### src/rtl/vslc_sevenseg_pkg.sv
// Shared types and hex font for the VSLC dual seven-segment display stage.
package vslc_sevenseg_pkg;

   typedef enum logic [1:0] {
      SHOW_LO  = 2'd0,
      BLANK_LO = 2'd1,
      SHOW_HI  = 2'd2,
      BLANK_HI = 2'd3
   } disp_state_t;

   // gfedcba, active-high; entry [n] is the glyph for nibble n
   localparam logic [15:0][6:0] HEX_FONT = {
      7'h71, 7'h79, 7'h5E, 7'h39,
      7'h7C, 7'h77, 7'h6F, 7'h7F,
      7'h07, 7'h7D, 7'h6D, 7'h66,
      7'h4F, 7'h5B, 7'h06, 7'h3F
   };

   function automatic logic is_show(input disp_state_t s);
      return (s == SHOW_LO) || (s == SHOW_HI);
   endfunction

endpackage

### src/rtl/vslc_hex_to_seg.sv
// Nibble to gfedcba glyph decoder, active-high, no polarity handling.
module vslc_hex_to_seg
   import vslc_sevenseg_pkg::*;
(
   input  logic [3:0] nibble,
   output logic [6:0] glyph
);

   assign glyph = HEX_FONT[nibble];

endmodule

### src/rtl/vslc_sevenseg_mux.sv
// Two-digit multiplexed seven-segment driver with frame-aligned
// double buffering and optional leading-zero suppression.
module vslc_sevenseg_mux
   import vslc_sevenseg_pkg::*;
#(
   parameter int CLK_DIV        = 6000,
   parameter int BLANK_CYCLES   = 64,
   parameter int SEG_ACTIVE_LOW = 1,
   parameter int EN_ACTIVE_LOW  = 0
) (
   input  logic       CLK,
   input  logic       rst,
   input  logic [7:0] value,
   input  logic [1:0] dp_in,
   input  logic       load,
   input  logic       blank_lz,
   output logic [6:0] seg,
   output logic       dp,
   output logic [1:0] en,
   output logic       frame
);

   localparam int MAXC = (CLK_DIV > BLANK_CYCLES) ? CLK_DIV : BLANK_CYCLES;
   localparam int CW   = (MAXC > 1) ? $clog2(MAXC) : 1;

   localparam logic [CW-1:0] SHOW_TC  = CW'(CLK_DIV - 1);
   localparam logic [CW-1:0] BLANK_TC = CW'(BLANK_CYCLES - 1);

   localparam logic SEG_INV = (SEG_ACTIVE_LOW != 0);
   localparam logic EN_INV  = (EN_ACTIVE_LOW != 0);

   localparam logic [6:0] SEG_DARK = {7{SEG_INV}};
   localparam logic       DP_DARK  = SEG_INV;
   localparam logic [1:0] EN_DARK  = {2{EN_INV}};

   disp_state_t   state;
   disp_state_t   nxt_state;
   logic [CW-1:0] cnt;
   logic          last;
   logic          boundary;

   logic [7:0] pend_val;
   logic [1:0] pend_dp;
   logic [7:0] disp_val;
   logic [1:0] disp_dp;
   logic [7:0] nxt_val;
   logic [1:0] nxt_dp;

   logic [6:0] glyph_lo;
   logic [6:0] glyph_hi;
   logic [6:0] seg_raw;
   logic       dp_raw;
   logic [1:0] en_raw;

   assign last     = is_show(state) ? (cnt == SHOW_TC) : (cnt == BLANK_TC);
   assign boundary = (state == BLANK_HI) && last;

   // outputs are computed from the post-edge display so the new value
   // appears on the very edge it is latched
   assign nxt_val = boundary ? pend_val : disp_val;
   assign nxt_dp  = boundary ? pend_dp  : disp_dp;

   always_comb begin
      nxt_state = state;
      if (last) begin
         unique case (state)
            SHOW_LO:  nxt_state = BLANK_LO;
            BLANK_LO: nxt_state = SHOW_HI;
            SHOW_HI:  nxt_state = BLANK_HI;
            BLANK_HI: nxt_state = SHOW_LO;
            default:  nxt_state = BLANK_HI;
         endcase
      end
   end

   vslc_hex_to_seg u_dec_lo (
      .nibble (nxt_val[3:0]),
      .glyph  (glyph_lo)
   );

   vslc_hex_to_seg u_dec_hi (
      .nibble (nxt_val[7:4]),
      .glyph  (glyph_hi)
   );

   always_comb begin
      seg_raw = 7'h00;
      dp_raw  = 1'b0;
      en_raw  = 2'b00;
      unique case (nxt_state)
         SHOW_LO: begin
            en_raw  = 2'b01;
            seg_raw = glyph_lo;
            dp_raw  = nxt_dp[0];
         end
         SHOW_HI: begin
            if (!(blank_lz && (nxt_val[7:4] == 4'h0) && !nxt_dp[1])) begin
               en_raw  = 2'b10;
               seg_raw = glyph_hi;
               dp_raw  = nxt_dp[1];
            end
         end
         default: begin
            en_raw  = 2'b00;
         end
      endcase
   end

   always_ff @(posedge CLK or posedge rst) begin
      if (rst) begin
         state    <= BLANK_HI;
         cnt      <= '0;
         pend_val <= '0;
         pend_dp  <= '0;
         disp_val <= '0;
         disp_dp  <= '0;
         seg      <= SEG_DARK;
         dp       <= DP_DARK;
         en       <= EN_DARK;
         frame    <= 1'b0;
      end else begin
         state <= nxt_state;
         cnt   <= last ? '0 : cnt + CW'(1);
         if (load) begin
            pend_val <= value;
            pend_dp  <= dp_in;
         end
         if (boundary) begin
            disp_val <= pend_val;
            disp_dp  <= pend_dp;
         end
         seg   <= seg_raw ^ {7{SEG_INV}};
         dp    <= dp_raw ^ SEG_INV;
         en    <= en_raw ^ {2{EN_INV}};
         frame <= boundary;
      end
   end

endmodule

### config.mk
export PLATFORM = asap7
export DESIGN_NAME = vslc_sevenseg_mux
export DESIGN_NICKNAME = d
export VERILOG_FILES = /design/src/rtl/vslc_sevenseg_pkg.sv /design/src/rtl/vslc_hex_to_seg.sv /design/src/rtl/vslc_sevenseg_mux.sv
export SDC_FILE = /design/constraint.sdc
export NUM_CORES = 1
export LEC_CHECK = 0
export ABC_AREA = 1
export BUFFER_PORTS_ARGS = -buffer_cell BUFx2_ASAP7_75t_R
export CORE_ASPECT_RATIO = 1.2
export CORE_MARGIN = 1.5
export CORE_UTILIZATION = 45
export CORNER = WC
export DETAILED_ROUTE_END_ITERATION = 10
export SLEW_MARGIN = 15
export SYNTH_ARGS = -nofsm -noshare
export SYNTH_HDL_FRONTEND = slang
export SYNTH_SLANG_ARGS = --single-unit
### constraint.sdc
# times in ps, capacitances in fF
create_clock -name CLK -period 640 [get_ports CLK]
set_clock_uncertainty 20 [all_clocks]
set_input_delay 32 -clock CLK [delete_from_list [all_inputs] [get_ports CLK]]
set_output_delay 32 -clock CLK [all_outputs]
set_load 1 [all_outputs]
======== Yosys cells after proc, flatten, opt, wreduce, memory -nomap -nowiden ========
Memories as Yosys holds them, arrays and structs flattened.
Index checks and enable logic that the tools add are counted.
storage, ports and cells
  bits in registers ....................... 46
  ROM bits ................................ 224
  output and inout bits ................... 11
  logic and storage cells ................. 45
  memories kept ........................... 2
operators by class
  add/sub/neg operators ................... 1
  order comparisons ....................... 2
  equal/unequal tests ..................... 6
  mux-type cells .......................... 14
  bitwise gates (word level) .............. 2
  reductions and logical operators ........ 8
memory list
  memory           depth  bits a word  rd ports  clocked after Yosys merged registers in  wr ports  RTL line              text
  (no name shown)  16     7            1         0                                        0         vslc_hex_to_seg.sv:9  assign glyph = HEX_FONT[nibble];
  (no name shown)  16     7            1         0                                        0         vslc_hex_to_seg.sv:9
operator list
  kind                     count
  $mux W7                  3
  $pmux W7 S2              1
  $add A13 B1 Y13 const B  1
  $eq A13 B13 Y1 const B   1
  $eq A13 B6 Y1 const B    1
  $mux W13                 1
  $lt A4 B5 Y1 const B     2
  $mux W8                  1
  $pmux W2 S4              1
  $not A7 Y7               1
  $eq A2 B2 Y1 const B     3
  $mux W2                  3
  $logic_not A2 Y1         2
  $logic_not A4 Y1         1
  $pmux W2 S2              1
  $logic_and A1 B1 Y1      3
  $eq A2 B1 Y1 const B     1
  $mux W1                  2
  $pmux W1 S2              1
  $logic_not A1 Y1         1
  $logic_or A1 B1 Y1       1
  $not A1 Y1               1

======== Depth between registers and ports, before layout ========
Gate-level depths: netlist of the first run.
  depth in word-level cells ............... 11
  mapped depth ............................ 13
  depth with buffers taken out ............ 12

======== Modules after synthesis ========
A second synthesis of the first run with hierarchy kept.
second synthesis, totals
  cell total of the unflattened synthesis .. 284
  area, all modules ....................... 40.226 um^2
by module, submodules not included
  module                      instances  cells each  area an instance (um^2)  seq. area each (um^2)
  vslc_sevenseg_mux           1          206         31.741                   17.438
  vslc_hex_to_seg (u_dec_lo)  1          39          4.389                    0.000
  vslc_hex_to_seg (u_dec_hi)  1          39          4.097                    0.000

======== Worst setup path after synthesis of the first run ========
Ideal clock, no wire load.
  path kind ............................... reg2reg
  from .................................... register state[0]
  to ...................................... register seg[0]
  library setup time ...................... 36.3 ps
  data arrival time ....................... 491.7 ps
  data required time ...................... 583.7 ps
  setup slack ............................. 92.0 ps
  cell stages (with the launch flop) ...... 11
  path buffers ............................ 1
  clock period less this slack ............ 548.0 ps
  cell sequence ........................... DFFASRHQNx1 > INVx1 > OAI21x1 > NAND3x2 > BUFx12f > OAI21x1 > NOR2x1 > NOR2x1 > OAI21x1 > AOI21x1 > NOR2x1
between the ends
  longest elaborated chain between the ends .. 11
ends and longest elaborated chain
  element                                                 RTL line                  text
  from (decl)                                             vslc_sevenseg_mux.sv:36   disp_state_t state;
  from (signal assigned)                                  vslc_sevenseg_mux.sv:122  state <= nxt_state;
  branches (longest 9 deep; another with $mem_v2 Z16 W7)  --
  $pmux W7 S2 *                                           vslc_sevenseg_mux.sv:90   unique case (nxt_state)
  $not A7 Y7 (no line) *                                  --
  to (signal assigned)                                    vslc_sevenseg_mux.sv:132  seg <= seg_raw ^ {7{SEG_INV}};
  to (decl)                                               vslc_sevenseg_mux.sv:17   output logic [6:0] seg,
Mark *: on every way between the ends. The select of a mux whose other input is x is not followed.
A chain may end at the register's enable or synchronous reset.

======== Worst setup path in the final report of the first run ========
  from .................................... register cnt[0]
  to ...................................... register seg[1]
RTL lines
  element                                          RTL line                  text
  from (decl)                                      vslc_sevenseg_mux.sv:38   logic [CW-1:0] cnt;
  from (signal assigned)                           vslc_sevenseg_mux.sv:123  cnt <= last ? '0 : cnt + CW'(1);
  $eq A13 B6 Y1 or $eq A13 B13 Y1 (tied branches)  vslc_sevenseg_mux.sv:55   assign last = is_show(state) ? (cnt == SHOW_TC) : (cnt == BLANK_TC);
  $mux W1 *                                        vslc_sevenseg_mux.sv:55
  $logic_and A1 B1 Y1 *                            vslc_sevenseg_mux.sv:56   assign boundary = (state == BLANK_HI) && last;
  $mux W8 *                                        vslc_sevenseg_mux.sv:60   assign nxt_val = boundary ? pend_val : disp_val;
  net nxt_val[0]                                   vslc_sevenseg_mux.sv:46   logic [7:0] nxt_val;
  $mem_v2 Z16 W7 *                                 --
  $mux W7 (implied by the code) *                  vslc_hex_to_seg.sv:9
  $pmux W7 S2 *                                    vslc_sevenseg_mux.sv:90
  $not A7 Y7 (no line) *                           --
The timed path passes the listed nets; every way through them passes the cells marked *. The select of a mux whose other input is x is not followed.

==> qor.txt, run 1 <==
ROUTE
-----------------------------------------------------------------------------------
DRC violation count after routing ....................................            0
Detailed-route wire length ...........................................       674 um
Vias per std cell ....................................................         5.60
Antenna Violating Nets Remaining .....................................            0
Avg WL per Cell ......................................................      1.46 um
Number of vias after detailed routing ................................        2,592
Detailed Routing Iterations Pass 1 ...................................            4
1st-iter DRT viols ...................................................           37

CRITICAL PATH
-----------------------------------------------------------------------------------
Category of the worst setup path capture point .......................     register
Cell mode on critical path ........................................... NOR2x1_ASAP7_75t_R
Critical path cell sequence .......................................... NOR2x2, NAND3x2, NOR2x2, NAND3x2, OAI21x1, INVx3, NOR2x1, NOR2x1, AND2x2, NOR2x1, AOI21x1
Delay of the slowest cell on the worst path ..........................       120 ps
Worst-case register-to-register setup slack ..........................        36 ps
Endpoint arrival time on the critical path ...........................       646 ps
Required time reported for the critical path endpoint ................       682 ps
Type of the setup path with the least slack .......................... register to register
Family with the most delay on the worst path ......................... simple AND/OR/NAND/NOR gates
Category of the worst setup path launch point ........................     register
Slowest-stage cell, CP ............................................... DFFASRHQNx1_ASAP7_75t_R
Buf/Inv on CP ........................................................            1
Maximum fanout along the worst path ..................................           17

CLOCK TREE
-----------------------------------------------------------------------------------
Clock buffer depth ...................................................            2
Clock root buffer .................................................... BUFx2_ASAP7_75t_R
# clock sinks ........................................................           46
CTS tree .............................................................         done
Worst-path clk slew ..................................................        65 ps
Clock Latency Late Sink ..............................................        86 ps
Count of cells resized by post-cts repair ............................            0
Clock H-tree levels ..................................................            2
Total clock buffers created by CTS ...................................            5

PLACE
-----------------------------------------------------------------------------------
Number of placed instances with taps included ........................          423
Quantity of I/O buffers inserted on ports ............................           24
Detailed placer's ending HPWL ........................................       520 um
Setup slack after placement ..........................................      40.3 ps
Routability Congestion ...............................................        0.508

GLOBAL ROUTE
-----------------------------------------------------------------------------------
GRT Residual Overflow ................................................            0
Global route hottest layer ...........................................           M3
Grt M3 use ...........................................................        12.7%
Number of global-route vias before repair ............................        2,513
M2 track utilization from global routing .............................        11.3%
M4 layer usage reported by global route ..............................        1.40%
Maximum number of pins on one net before global-route repair .........           27
Global-route wire length before repair ...............................      1.15 mm
Global-route usage over all layers ...................................        5.71%

STA
-----------------------------------------------------------------------------------
Count of final hold-check violations .................................            0
Final critical-path share of the clock period ........................        94.3%
Final worst path period need .........................................       604 ps
Setup repair after global routing missed its margin ..................        false
Highest Clock Rate ...................................................     1.66 GHz
Hold slack ...........................................................      7.90 ps
Setup ws final .......................................................      36.2 ps
Max-slew violations ..................................................            0
Worst rel slew slack .................................................        38.3%
Slew at the pin with the worst max-slew slack ........................       197 ps
Setup TNS Final ......................................................         0 ps
Final setup fails ....................................................            0

FINAL LAYOUT
-----------------------------------------------------------------------------------
Count of placed standard cells in the final layout, fillers left out .          463
Layout net count .....................................................          402
Area of the multi-input gates ........................................    18.3 um^2
Final Core Density ...................................................        56.1%
Number of fill cells .................................................          485
Final antenna diode count ............................................            0
Fraction of final layout cells sized beyond drive strength 1 .........        27.2%
Post-synthesis to final-layout area growth ...........................        21.7%
Register Area ........................................................    17.4 um^2

STATUS
-----------------------------------------------------------------------------------
Run status ........................................................... finished, final reports clean

YOSYS
-----------------------------------------------------------------------------------
Cell accounting for the most synthesized area ........................ DFFASRHQNx1_ASAP7_75t_R
Warnings, synthesis ..................................................            1
Synth area leaders ................................................... DFFASRHQNx1_ASAP7_75t_R 45%, OAI21x1_ASAP7_75t_R 10%, NOR2x1_ASAP7_75t_R 8.1%
Register bit count reported by yosys .................................           46
Syn Inst Count .......................................................          281
Count of unique library cells instantiated by Yosys ..................           25
Register area share after synthesis ..................................        44.7%
Fraction of post-synthesis cell area in the top cell type by area ....        44.7%
Mapped Area ..........................................................    39.0 um^2
Most frequent cell after synthesis ................................... DFFASRHQNx1_ASAP7_75t_R
Leading post-synthesis cells by instance count ....................... 46 x DFFASRHQNx1_ASAP7_75t_R, 45 x INVx1_ASAP7_75t_R, 36 x NOR2x1_ASAP7_75t_R
Synthesized area divided by synthesized cell count ...................   0.139 um^2
Most frequently used flop master after synthesis ..................... DFFASRHQNx1_ASAP7_75t_R
Synth async-reset ratio ..............................................         100%

FLOORPLAN
-----------------------------------------------------------------------------------
Number of rows created at floorplan ..................................           37
Die X ................................................................      11.5 um
Die area .............................................................     152 um^2
DIE HEIGHT ...........................................................      13.2 um
Area of the placeable core ...........................................    84.7 um^2
Count of pins on the block boundary ..................................           25
Starting density of the core .........................................        46.1%

POWER AND IR DROP
-----------------------------------------------------------------------------------
Standby leakage power ................................................       523 nW
Power Density ........................................................ 1790 mW/mm^2
Worst vdd rail ir drop ...............................................   0.000826 V

JOB
-----------------------------------------------------------------------------------
MaxCap Viol Count ....................................................            0

HOLD PATH
-----------------------------------------------------------------------------------
Worst hold path type ................................................. primary input to async pin

worst register-to-register path: stages, from the launching register on:
cell	delay [ps]
DFFASRHQNx1_ASAP7_75t_R	120
NOR2x2_ASAP7_75t_R	42
NAND3x2_ASAP7_75t_R	40
NOR2x2_ASAP7_75t_R	36
NAND3x2_ASAP7_75t_R	78
OAI21x1_ASAP7_75t_R	61
INVx3_ASAP7_75t_R	37
NOR2x1_ASAP7_75t_R	36
NOR2x1_ASAP7_75t_R	39
AND2x2_ASAP7_75t_R	40
NOR2x1_ASAP7_75t_R	19
AOI21x1_ASAP7_75t_R	19
metrics by stage:
| stage | instance area (um^2) | total power [mW] |
|---|---|---|
| 3_5_place_dp | 44.6 | 0.0535 |
| 6_report | 47.5 | 0.0850 |
| 2_1_floorplan | 41.0 | 0.0518 |
| 4_1_cts | 47.5 | 0.0862 |
| 5_1_grt | 47.5 | 0.0889 |
| 3_3_place_gp | 44.6 | 0.0535 |
per-layer routing:
layer | up-vias | wire length (um)
M1 | 1044 | -
M2 | 1447 | 235
M3 | 76 | 384
M4 | 25 | 26
M5 | 0 | 27
M6 | 0 | 0
M7 | - | 0
flip-flops by register name, indices dropped and copies added (netlist names):
name      count
state         2
dp            1
disp_val      8
seg           7
cnt          13
frame         1
pend_dp       2
pend_val      8
disp_dp       2
en            2
cell families (layout without fill, tap and decap cells):
logic type / count (synthesis) / in the layout / synth area share (%)
AND/OR/NAND/NOR: 86 / 86 / 21.3
XOR/XNOR: 6 / 6 / 2.46
buffers and inverters: 60 / 123 / 8.40
other: 1 / 46 / 0.112
flip-flops: 46 / 46 / 44.7
AO/OA/AOI/OAI: 82 / 82 / 23.0
path summary, 6_finish.rpt:
path                          start           to  cells past startpoint
hold reg to reg              cnt[0]       cnt[0]                      0
setup reg to reg             cnt[0]       seg[1]                     11
min in group CLK           blank_lz        en[1]                      6
max in group asynchronous       rst  disp_val[4]                      5
hold / removal                  rst      cnt[10]                      4
setup / recovery             cnt[0]       seg[1]                     11
timing repair:
action,4_1_cts,5_1_grt
hold buffers,32,0
setup buffers,0,0
hold endpoints to repair,35,0
power breakdown:
group | switching, mW | total, mW | internal, mW
registers | 0.00119 | 0.0448 | 0.0435
logic | 0.00540 | 0.0104 | 0.00463
clock network | 0.0211 | 0.0298 | 0.00870
layout by cell type (no fill, tap or decap), types with 4 or more instances in the layout:
cell type / synthesis / layout
AND2x2_ASAP7_75t_R: 9 / 9
AND3x1_ASAP7_75t_R: 6 / 6
AO21x1_ASAP7_75t_R: 20 / 20
AOI21x1_ASAP7_75t_R: 19 / 19
BUFx2_ASAP7_75t_R: 2 / 67
DFFASRHQNx1_ASAP7_75t_R: 46 / 46
INVx1_ASAP7_75t_R: 45 / 44
INVx2_ASAP7_75t_R: 5 / 6
NAND2x1_ASAP7_75t_R: 26 / 26
NOR2x1_ASAP7_75t_R: 36 / 36
NOR2x2_ASAP7_75t_R: 4 / 4
OA21x2_ASAP7_75t_R: 5 / 5
OAI21x1_ASAP7_75t_R: 35 / 35
TIEHIx1_ASAP7_75t_R: 1 / 46
XOR2x2_ASAP7_75t_R: 6 / 6
final cells by class:
class	count	area share (%)
Clock buffer	6	0.920
Sequential cell	46	36.7
Inverter	54	5.46
Multi-Input combinational cell	174	38.5
Tie cell	46	4.23
Timing Repair Buffer	61	9.36
Tap cell	74	4.54
Clock inverter	2	0.337
(Power assumes the default switching activity.)
==> run 2, diff against run 1 <==
- GPL_ROUTABILITY_DRIVEN: default -> 0
- PLACE_DENSITY_LB_ADDON: default -> 0.2
==> run 2 against run 1 <==
Fmax is 0.83% higher. Wire length shrank 1.6%. Combinational power is essentially flat. Register-to-register slack better by 5 ps. Via count is 2.4% lower. Worst setup slack better by 5.0 ps. Count of clock-buffer cells in the layout unchanged. Final area up 0.15%. Utilization increased by 0.086 points. Clock power about the same. Worst hold slack better by 1.6 ps. Non-clock buffer count is 1 higher. Highest routed layer unchanged.
==> qor.txt, run 2 (synthesis gave the netlist of run 1 again) <==
STA
----------------------------------------------------------------------------
Highest Clock Rate ............................................     1.67 GHz   was 1.66 GHz
Hold slack ....................................................      9.46 ps   was 7.90 ps
Final setup fails .............................................            0   unchanged
Final critical-path share of the clock period .................        93.6%   was 94.3%
Setup TNS Final ...............................................         0 ps   unchanged
Max-slew violations ...........................................            0   unchanged
Count of final hold-check violations ..........................            0   unchanged
Final worst path period need ..................................       599 ps   was 604 ps
Worst rel slew slack ..........................................        37.2%   was 38.3%
Setup ws final ................................................      41.1 ps   was 36.2 ps
Setup repair after global routing missed its margin ...........        false   unchanged
Slew at the pin with the worst max-slew slack .................       201 ps   was 197 ps

CRITICAL PATH
----------------------------------------------------------------------------
Family with the most delay on the worst path .................. simple AND/OR/NAND/NOR gates   unchanged
Buf/Inv on CP .................................................            1   unchanged
Cell mode on critical path .................................... NOR2x1_ASAP7_75t_R   unchanged
Category of the worst setup path launch point .................     register   unchanged
Maximum fanout along the worst path ...........................           17   unchanged
Required time reported for the critical path endpoint .........       678 ps   was 682 ps
Endpoint arrival time on the critical path ....................       637 ps   was 646 ps
Type of the setup path with the least slack ................... register to register   unchanged
Category of the worst setup path capture point ................     register   unchanged
Critical path cell sequence ................................... NOR2x2, NAND3x2, NOR2x2, NAND3x2, OAI21x1, INVx3, NOR2x1, NOR2x1, AND2x2, NOR2x1, AOI21x1   unchanged
Slowest-stage cell, CP ........................................ DFFASRHQNx1_ASAP7_75t_R   unchanged
Delay of the slowest cell on the worst path ...................       119 ps   was 120 ps

FINAL LAYOUT
----------------------------------------------------------------------------
Layout net count ..............................................          403   was 402
Fraction of final layout cells sized beyond drive strength 1 ..        27.4%   was 27.2%
Post-synthesis to final-layout area growth ....................        21.9%   was 21.7%
Number of fill cells ..........................................          503   was 485
Most common library cell in the layout ignoring fill and taps . BUFx2_ASAP7_75t_R   unchanged
Final antenna diode count .....................................            0   unchanged
Biggest registers after layout ................................ cnt (13), disp_val (8), pend_val (8)   unchanged
Highest-count cells in the layout ignoring fill and taps ...... 68 x BUFx2_ASAP7_75t_R, 46 x DFFASRHQNx1_ASAP7_75t_R, 46 x TIEHIx1_ASAP7_75t_R, 44 x INVx1_ASAP7_75t_R, 36 x NOR2x1_ASAP7_75t_R   was 67 x BUFx2_ASAP7_75t_R, 46 x DFFASRHQNx1_ASAP7_75t_R, 46 x TIEHIx1_ASAP7_75t_R, 44 x INVx1_ASAP7_75t_R, 36 x NOR2x1_ASAP7_75t_R
Final Cell Area ...............................................    47.6 um^2   was 47.5 um^2
Largest register by flop count ................................          cnt   unchanged
Number of flip-flops in the largest register ..................           13   unchanged

ROUTE
----------------------------------------------------------------------------
Detailed-route wire length ....................................       663 um   was 674 um
Vias per std cell .............................................         5.45   was 5.60
Detailed Routing Iterations Pass 1 ............................            2   was 4
Avg WL per Cell ...............................................      1.43 um   was 1.46 um
DRC violation count after routing .............................            0   unchanged
Routed length on M4 ...........................................        30 um   was 26 um
1st-iter DRT viols ............................................           61   was 37
Wire length the detailed router placed on M2 ..................       222 um   was 235 um
Antenna Violating Nets Remaining ..............................            0   unchanged
Routed M3 length ..............................................       383 um   was 384 um
Number of vias after detailed routing .........................        2,529   was 2,592
Highest routing layer actually used ...........................           M5   unchanged

CLOCK TREE
----------------------------------------------------------------------------
CTS tree ......................................................         done   unchanged
Worst-path clk slew ...........................................        64 ps   was 65 ps
# clock sinks .................................................           46   unchanged
Count of cells resized by post-cts repair .....................            0   unchanged
Setup Buffers After CTS .......................................            0   unchanged
Total clock buffers created by CTS ............................            5   unchanged
Hold_buf cts ..................................................           34   was 32
Clock buffer depth ............................................            2   unchanged
Clock root buffer ............................................. BUFx2_ASAP7_75t_R   unchanged
Clock Latency Late Sink .......................................        85 ps   was 86 ps
Clock H-tree levels ...........................................            2   unchanged

PLACE
----------------------------------------------------------------------------
Detailed placer's ending HPWL .................................       519 um   was 520 um
Post-Place Cell Area ..........................................    44.5 um^2   was 44.6 um^2
Setup slack after placement ...................................      44.1 ps   was 40.3 ps
Quantity of I/O buffers inserted on ports .....................           24   unchanged

FLOORPLAN
----------------------------------------------------------------------------
Die X .........................................................      11.5 um   unchanged
DIE HEIGHT ....................................................      13.2 um   unchanged
Area of the placeable core ....................................    84.7 um^2   unchanged
Die area ......................................................     152 um^2   unchanged
Count of pins on the block boundary ...........................           25   unchanged
Starting density of the core ..................................        46.1%   unchanged
Number of rows created at floorplan ...........................           37   unchanged

POWER AND IR DROP
----------------------------------------------------------------------------
Power Density ................................................. 1800 mW/mm^2   was 1790 mW/mm^2
Standby leakage power .........................................       524 nW   was 523 nW
Net switching component of the power ..........................    0.0280 mW   was 0.0277 mW
Proportion of power drawn by combinational gates ..............        12.5%   was 12.3%
Worst vdd rail ir drop ........................................   0.000711 V   was 0.000826 V
Relative contribution of the clock network to total power .....        35.2%   was 35.1%
Overall power after layout ....................................    0.0855 mW   was 0.0850 mW
Internal power consumption ....................................    0.0570 mW   was 0.0568 mW
Sequential share of power .....................................        52.4%   was 52.7%
Proportion of total power due to net switching ................        32.8%   was 32.6%

STATUS
----------------------------------------------------------------------------
Run status .................................................... finished, final reports clean   unchanged

GLOBAL ROUTE
----------------------------------------------------------------------------
GRT Residual Overflow .........................................            0   unchanged
Global-route wire length before repair ........................      1.14 mm   was 1.15 mm
Number of global-route vias before repair .....................        2,562   was 2,513
Maximum number of pins on one net before global-route repair ..           31   was 27
Global-route usage over all layers ............................        5.67%   was 5.71%

JOB
----------------------------------------------------------------------------
MaxCap Viol Count .............................................            0   unchanged

HOLD PATH
----------------------------------------------------------------------------
Worst hold path type .......................................... primary input to register   was primary input to async pin

==> run 2: final cells by class <==
cell class,instances,area (um^2),share of cell area (%)
Timing Repair Buffer,62,4.52,9.49
Multi-Input combinational cell,174,18.3,38.4
Clock buffer,6,0.437,0.919
Tie cell,46,2.01,4.23
Clock inverter,2,0.160,0.337
Tap cell,74,2.16,4.53
Sequential cell,46,17.4,36.6
Inverter,54,2.60,5.45
==> run 2: tightest hold or removal path: cells and delay by family <==
family / cells / cell delay (ps)
AND/OR/NAND/NOR: 1 / 15
buffers and inverters: 3 / 48
AO/OA/AOI/OAI: 2 / 50
==> run 2: worst paths after layout <==
check / slack, ps / startpoint / cells past startpoint / endpoint
setup reg to reg: 41 / cnt[0] / 11 / seg[1]
min in group asynchronous: 29 / rst / 5 / seg[2]
setup / recovery: 41 / cnt[0] / 11 / seg[1]
max in group asynchronous: 412 / rst / 6 / disp_val[0]
hold / removal: 9 / blank_lz / 6 / en[1]
hold reg to reg: 69 / cnt[0] / 0 / cnt[0]
==> run 2: power by group through the flow <==
stage	logic [mW]	clock network, mW	registers [mW]
2_1_floorplan	0.00571	0	0.0461
3_3_place_gp	0.00730	0	0.0462
3_5_place_dp	0.00735	0	0.0462
4_1_cts	0.0106	0.0312	0.0448
5_1_grt	0.0115	0.0331	0.0449
6_report	0.0107	0.0301	0.0448
==> run 2: per-stage QoR <==
stage | cells | util (%)
2_1_floorplan | 326 | -
3_3_place_gp | 422 | 52.6
3_5_place_dp | 422 | 52.6
4_1_cts | 464 | 56.2
5_1_grt | 464 | 56.2
6_report | 464 | 56.2
==> run 2: per-layer routing <==
layer | GRT usage (%) | up-vias
M1 | - | 1047
M2 | 10.4 | 1382
M3 | 13.3 | 74
M4 | 1.53 | 26
M5 | 2.07 | 0
M6 | 0 | 0
M7 | 0 | -
==> run 3, diff against run 2 <==
- CTS_CLUSTER_DIAMETER: default -> 30
- TNS_END_PERCENT: default -> 30
- clock period: 640 -> 720 ps (I/O delays scaled with it)
==> run 3 against run 2 <==
Worst setup slack improved by 62 ps. Wire length is 4.8% lower. Sequential share of layout area is 0.21 points higher. Clock power is 3% lower. Final area fell by 0.58%. Combinational power is 13% lower. Critical path depth fell by 2. Worst hold slack better by 6.8 ps. Flip-flop and latch count is the same. Sequential power is 11% lower. Count of clock-buffer cells in the layout stayed put. Largest power group unchanged. Highest routed layer unchanged.
==> qor.txt, run 3 (synthesis gave the netlist of run 1 again) <==
POWER AND IR DROP
-----------------------------------------------------------------------------------
Proportion of power drawn by combinational gates .....................        11.9%   was 12.5%
Proportion of total power due to net switching .......................        31.6%   was 32.8%
Power Density ........................................................ 1650 mW/mm^2   was 1800 mW/mm^2
Worst vdd rail ir drop ...............................................   0.000968 V   was 0.000711 V
Internal power consumption ...........................................    0.0530 mW   was 0.0570 mW
Relative contribution of the clock network to total power ............        37.2%   was 35.2%
Net switching component of the power .................................    0.0248 mW   was 0.0280 mW
Standby leakage power ................................................       518 nW   was 524 nW
Sequential share of power ............................................        50.9%   was 52.4%

FINAL LAYOUT
-----------------------------------------------------------------------------------
Count of placed standard cells in the final layout, fillers left out .          459   was 464
Highest-count cells in the layout ignoring fill and taps ............. 62 x BUFx2_ASAP7_75t_R, 46 x DFFASRHQNx1_ASAP7_75t_R, 46 x TIEHIx1_ASAP7_75t_R, 44 x INVx1_ASAP7_75t_R, 36 x NOR2x1_ASAP7_75t_R   was 68 x BUFx2_ASAP7_75t_R, 46 x DFFASRHQNx1_ASAP7_75t_R, 46 x TIEHIx1_ASAP7_75t_R, 44 x INVx1_ASAP7_75t_R, 36 x NOR2x1_ASAP7_75t_R
Layout net count .....................................................          398   was 403
Number of fill cells .................................................          455   was 503
Number of flip-flops in the largest register .........................           13   unchanged
Final Cell Area ......................................................    47.3 um^2   was 47.6 um^2
Largest register by flop count .......................................          cnt   unchanged
Register Area ........................................................    17.4 um^2   unchanged
Area of the multi-input gates ........................................    18.3 um^2   unchanged
Most common library cell in the layout ignoring fill and taps ........ BUFx2_ASAP7_75t_R   unchanged
Biggest registers after layout ....................................... cnt (13), disp_val (8), pend_val (8)   unchanged
Post-synthesis to final-layout area growth ...........................        21.2%   was 21.9%
Fraction of final layout cells sized beyond drive strength 1 .........        26.5%   was 27.4%
Final antenna diode count ............................................            0   unchanged

CRITICAL PATH
-----------------------------------------------------------------------------------
Critical path cell sequence .......................................... INVx1, OAI21x1, NAND3x2, OAI21x1, NOR2x1, NAND2x1, OAI21x1, INVx4, AOI21x1   was NOR2x2, NAND3x2, NOR2x2, NAND3x2, OAI21x1, INVx3, NOR2x1, NOR2x1, AND2x2, NOR2x1, AOI21x1
Endpoint arrival time on the critical path ...........................       653 ps   was 637 ps
Cell mode on critical path ........................................... OAI21x1_ASAP7_75t_R   was NOR2x1_ASAP7_75t_R
Category of the worst setup path capture point .......................     register   unchanged
Category of the worst setup path launch point ........................     register   unchanged
Slowest-stage cell, CP ............................................... DFFASRHQNx1_ASAP7_75t_R   unchanged
Delay of the slowest cell on the worst path ..........................       128 ps   was 119 ps
Required time reported for the critical path endpoint ................       756 ps   was 678 ps
Maximum fanout along the worst path ..................................           17   unchanged
Type of the setup path with the least slack .......................... register to register   unchanged
Worst Reg-to-Reg Cells ...............................................            9   was 11

STA
-----------------------------------------------------------------------------------
Slew at the pin with the worst max-slew slack ........................       209 ps   was 201 ps
Setup TNS Final ......................................................         0 ps   unchanged
Worst rel slew slack .................................................        34.7%   was 37.2%
Final worst path period need .........................................       617 ps   was 599 ps
Highest Clock Rate ...................................................     1.62 GHz   was 1.67 GHz
Count of final hold-check violations .................................            0   unchanged
Final critical-path share of the clock period ........................        85.7%   was 93.6%
Final setup fails ....................................................            0   unchanged
Setup ws final .......................................................       103 ps   was 41.1 ps
Max-slew violations ..................................................            0   unchanged
Setup repair after global routing missed its margin ..................        false   unchanged

HOLD PATH
-----------------------------------------------------------------------------------
Worst hold path stage count ..........................................            6   unchanged
Worst hold path type ................................................. primary input to register   unchanged

CLOCK TREE
-----------------------------------------------------------------------------------
Clock root buffer .................................................... BUFx2_ASAP7_75t_R   unchanged
Clock Latency Late Sink ..............................................        86 ps   was 85 ps
Clock H-tree levels ..................................................            2   unchanged
Setup Buffers After CTS ..............................................            0   unchanged
# clock sinks ........................................................           46   unchanged
Clock buffer depth ...................................................            2   unchanged
Total clock buffers created by CTS ...................................            5   unchanged
Worst-path clk slew ..................................................        63 ps   was 64 ps
CTS tree .............................................................         done   unchanged

FLOORPLAN
-----------------------------------------------------------------------------------
DIE HEIGHT ...........................................................      13.2 um   unchanged
Number of rows created at floorplan ..................................           37   unchanged
Die X ................................................................      11.5 um   unchanged
Starting density of the core .........................................        46.1%   unchanged
Die area .............................................................     152 um^2   unchanged
Area of the placeable core ...........................................    84.7 um^2   unchanged
Count of pins on the block boundary ..................................           25   unchanged

ROUTE
-----------------------------------------------------------------------------------
DRC violation count after routing ....................................            0   unchanged
Antenna Violating Nets Remaining .....................................            0   unchanged
Avg WL per Cell ......................................................      1.37 um   was 1.43 um
Detailed-route wire length ...........................................       631 um   was 663 um
Detailed Routing Iterations Pass 1 ...................................            2   unchanged
Number of vias after detailed routing ................................        2,564   was 2,529
Vias per std cell ....................................................         5.59   was 5.45
1st-iter DRT viols ...................................................           22   was 61

GLOBAL ROUTE
-----------------------------------------------------------------------------------
Global-route wire length before repair ...............................      1.11 mm   was 1.14 mm
Number of global-route vias before repair ............................        2,515   was 2,562
Global-route usage over all layers ...................................        5.44%   was 5.67%
GRT Residual Overflow ................................................            0   unchanged
Maximum number of pins on one net before global-route repair .........           30   was 31

PLACE
-----------------------------------------------------------------------------------
Post-Place Cell Area .................................................    44.3 um^2   was 44.5 um^2
Quantity of I/O buffers inserted on ports ............................           24   unchanged
Setup slack after placement ..........................................       109 ps   was 44.1 ps
Detailed placer's ending HPWL ........................................       495 um   was 519 um
Number of placed instances with taps included ........................          419   was 422

STATUS
-----------------------------------------------------------------------------------
Run status ........................................................... finished, final reports clean   unchanged

JOB
-----------------------------------------------------------------------------------
MaxCap Viol Count ....................................................            0   unchanged

[run 3: changes by cell type in the layout (fill, tap and decap cells not counted), sizes merged]
cell  delta
BUF      -5
[run 3: layout make-up]
| type | count | area share, % |
|---|---|---|
| Clock buffer | 6 | 1.14 |
| Clock inverter | 2 | 0.308 |
| Inverter | 54 | 5.48 |
| Multi-Input combinational cell | 174 | 38.6 |
| Sequential cell | 46 | 36.8 |
| Tap cell | 74 | 4.56 |
| Tie cell | 46 | 4.25 |
| Timing Repair Buffer | 57 | 8.78 |
[run 3: power by group through the flow]
stage | Sequential (mW) | Clock, mW | Combinational (mW)
final | 0.0398 | 0.0291 | 0.00935
after global routing | 0.0400 | 0.0318 | 0.0100
after CTS | 0.0398 | 0.0299 | 0.00925
after detailed placement | 0.0411 | 0 | 0.00650
after global placement | 0.0411 | 0 | 0.00647
after floorplan | 0.0410 | 0 | 0.00512
[run 3: final timing paths]
kind / startpoint / end / slack (ps)
setup / recovery: state[0] / seg[2] / 103
hold / removal: blank_lz / en[1] / 16
setup reg to reg: state[0] / seg[2] / 103
hold reg to reg: cnt[0] / cnt[0] / 68
max in group asynchronous: rst / disp_val[0] / 490
min in group asynchronous: rst / cnt[2] / 19
[run 3: what timing repair did]
item,in CTS,in global routing
hold buffers,32,0
endpoints found under the hold margin,31,0
resized for setup,0,0
[run 3: routing by layer]
metal | vias up | GRT usage (%) | part of all wire [%] | wire, um
M6 | 0 | 0 | 0 | 0
M5 | 0 | 2.23 | 4.6 | 29
M1 | 1036 | - | - | -
M4 | 25 | 1.40 | 3.8 | 24
M3 | 67 | 12.7 | 58 | 368
M2 | 1436 | 9.93 | 33 | 208
M7 | - | 0 | 0 | 0
[run 3: stage by stage]
step	power, mW	util, %	hold WS (ps)
after floorplan	0.0461	-	25.9
after global placement	0.0475	52.3	50.6
after detailed placement	0.0476	52.3	51.3
after CTS	0.0790	55.9	13.7
after global routing	0.0818	55.9	15.0
final	0.0783	55.9	16.3
[run 3: worst max-delay path, delay by kind of cell (launching register included)]
kind / cells / cell delay, ps
flops: 1 / 128
compound gates: 4 / 201
simple gates: 3 / 154
buf+inv: 2 / 82
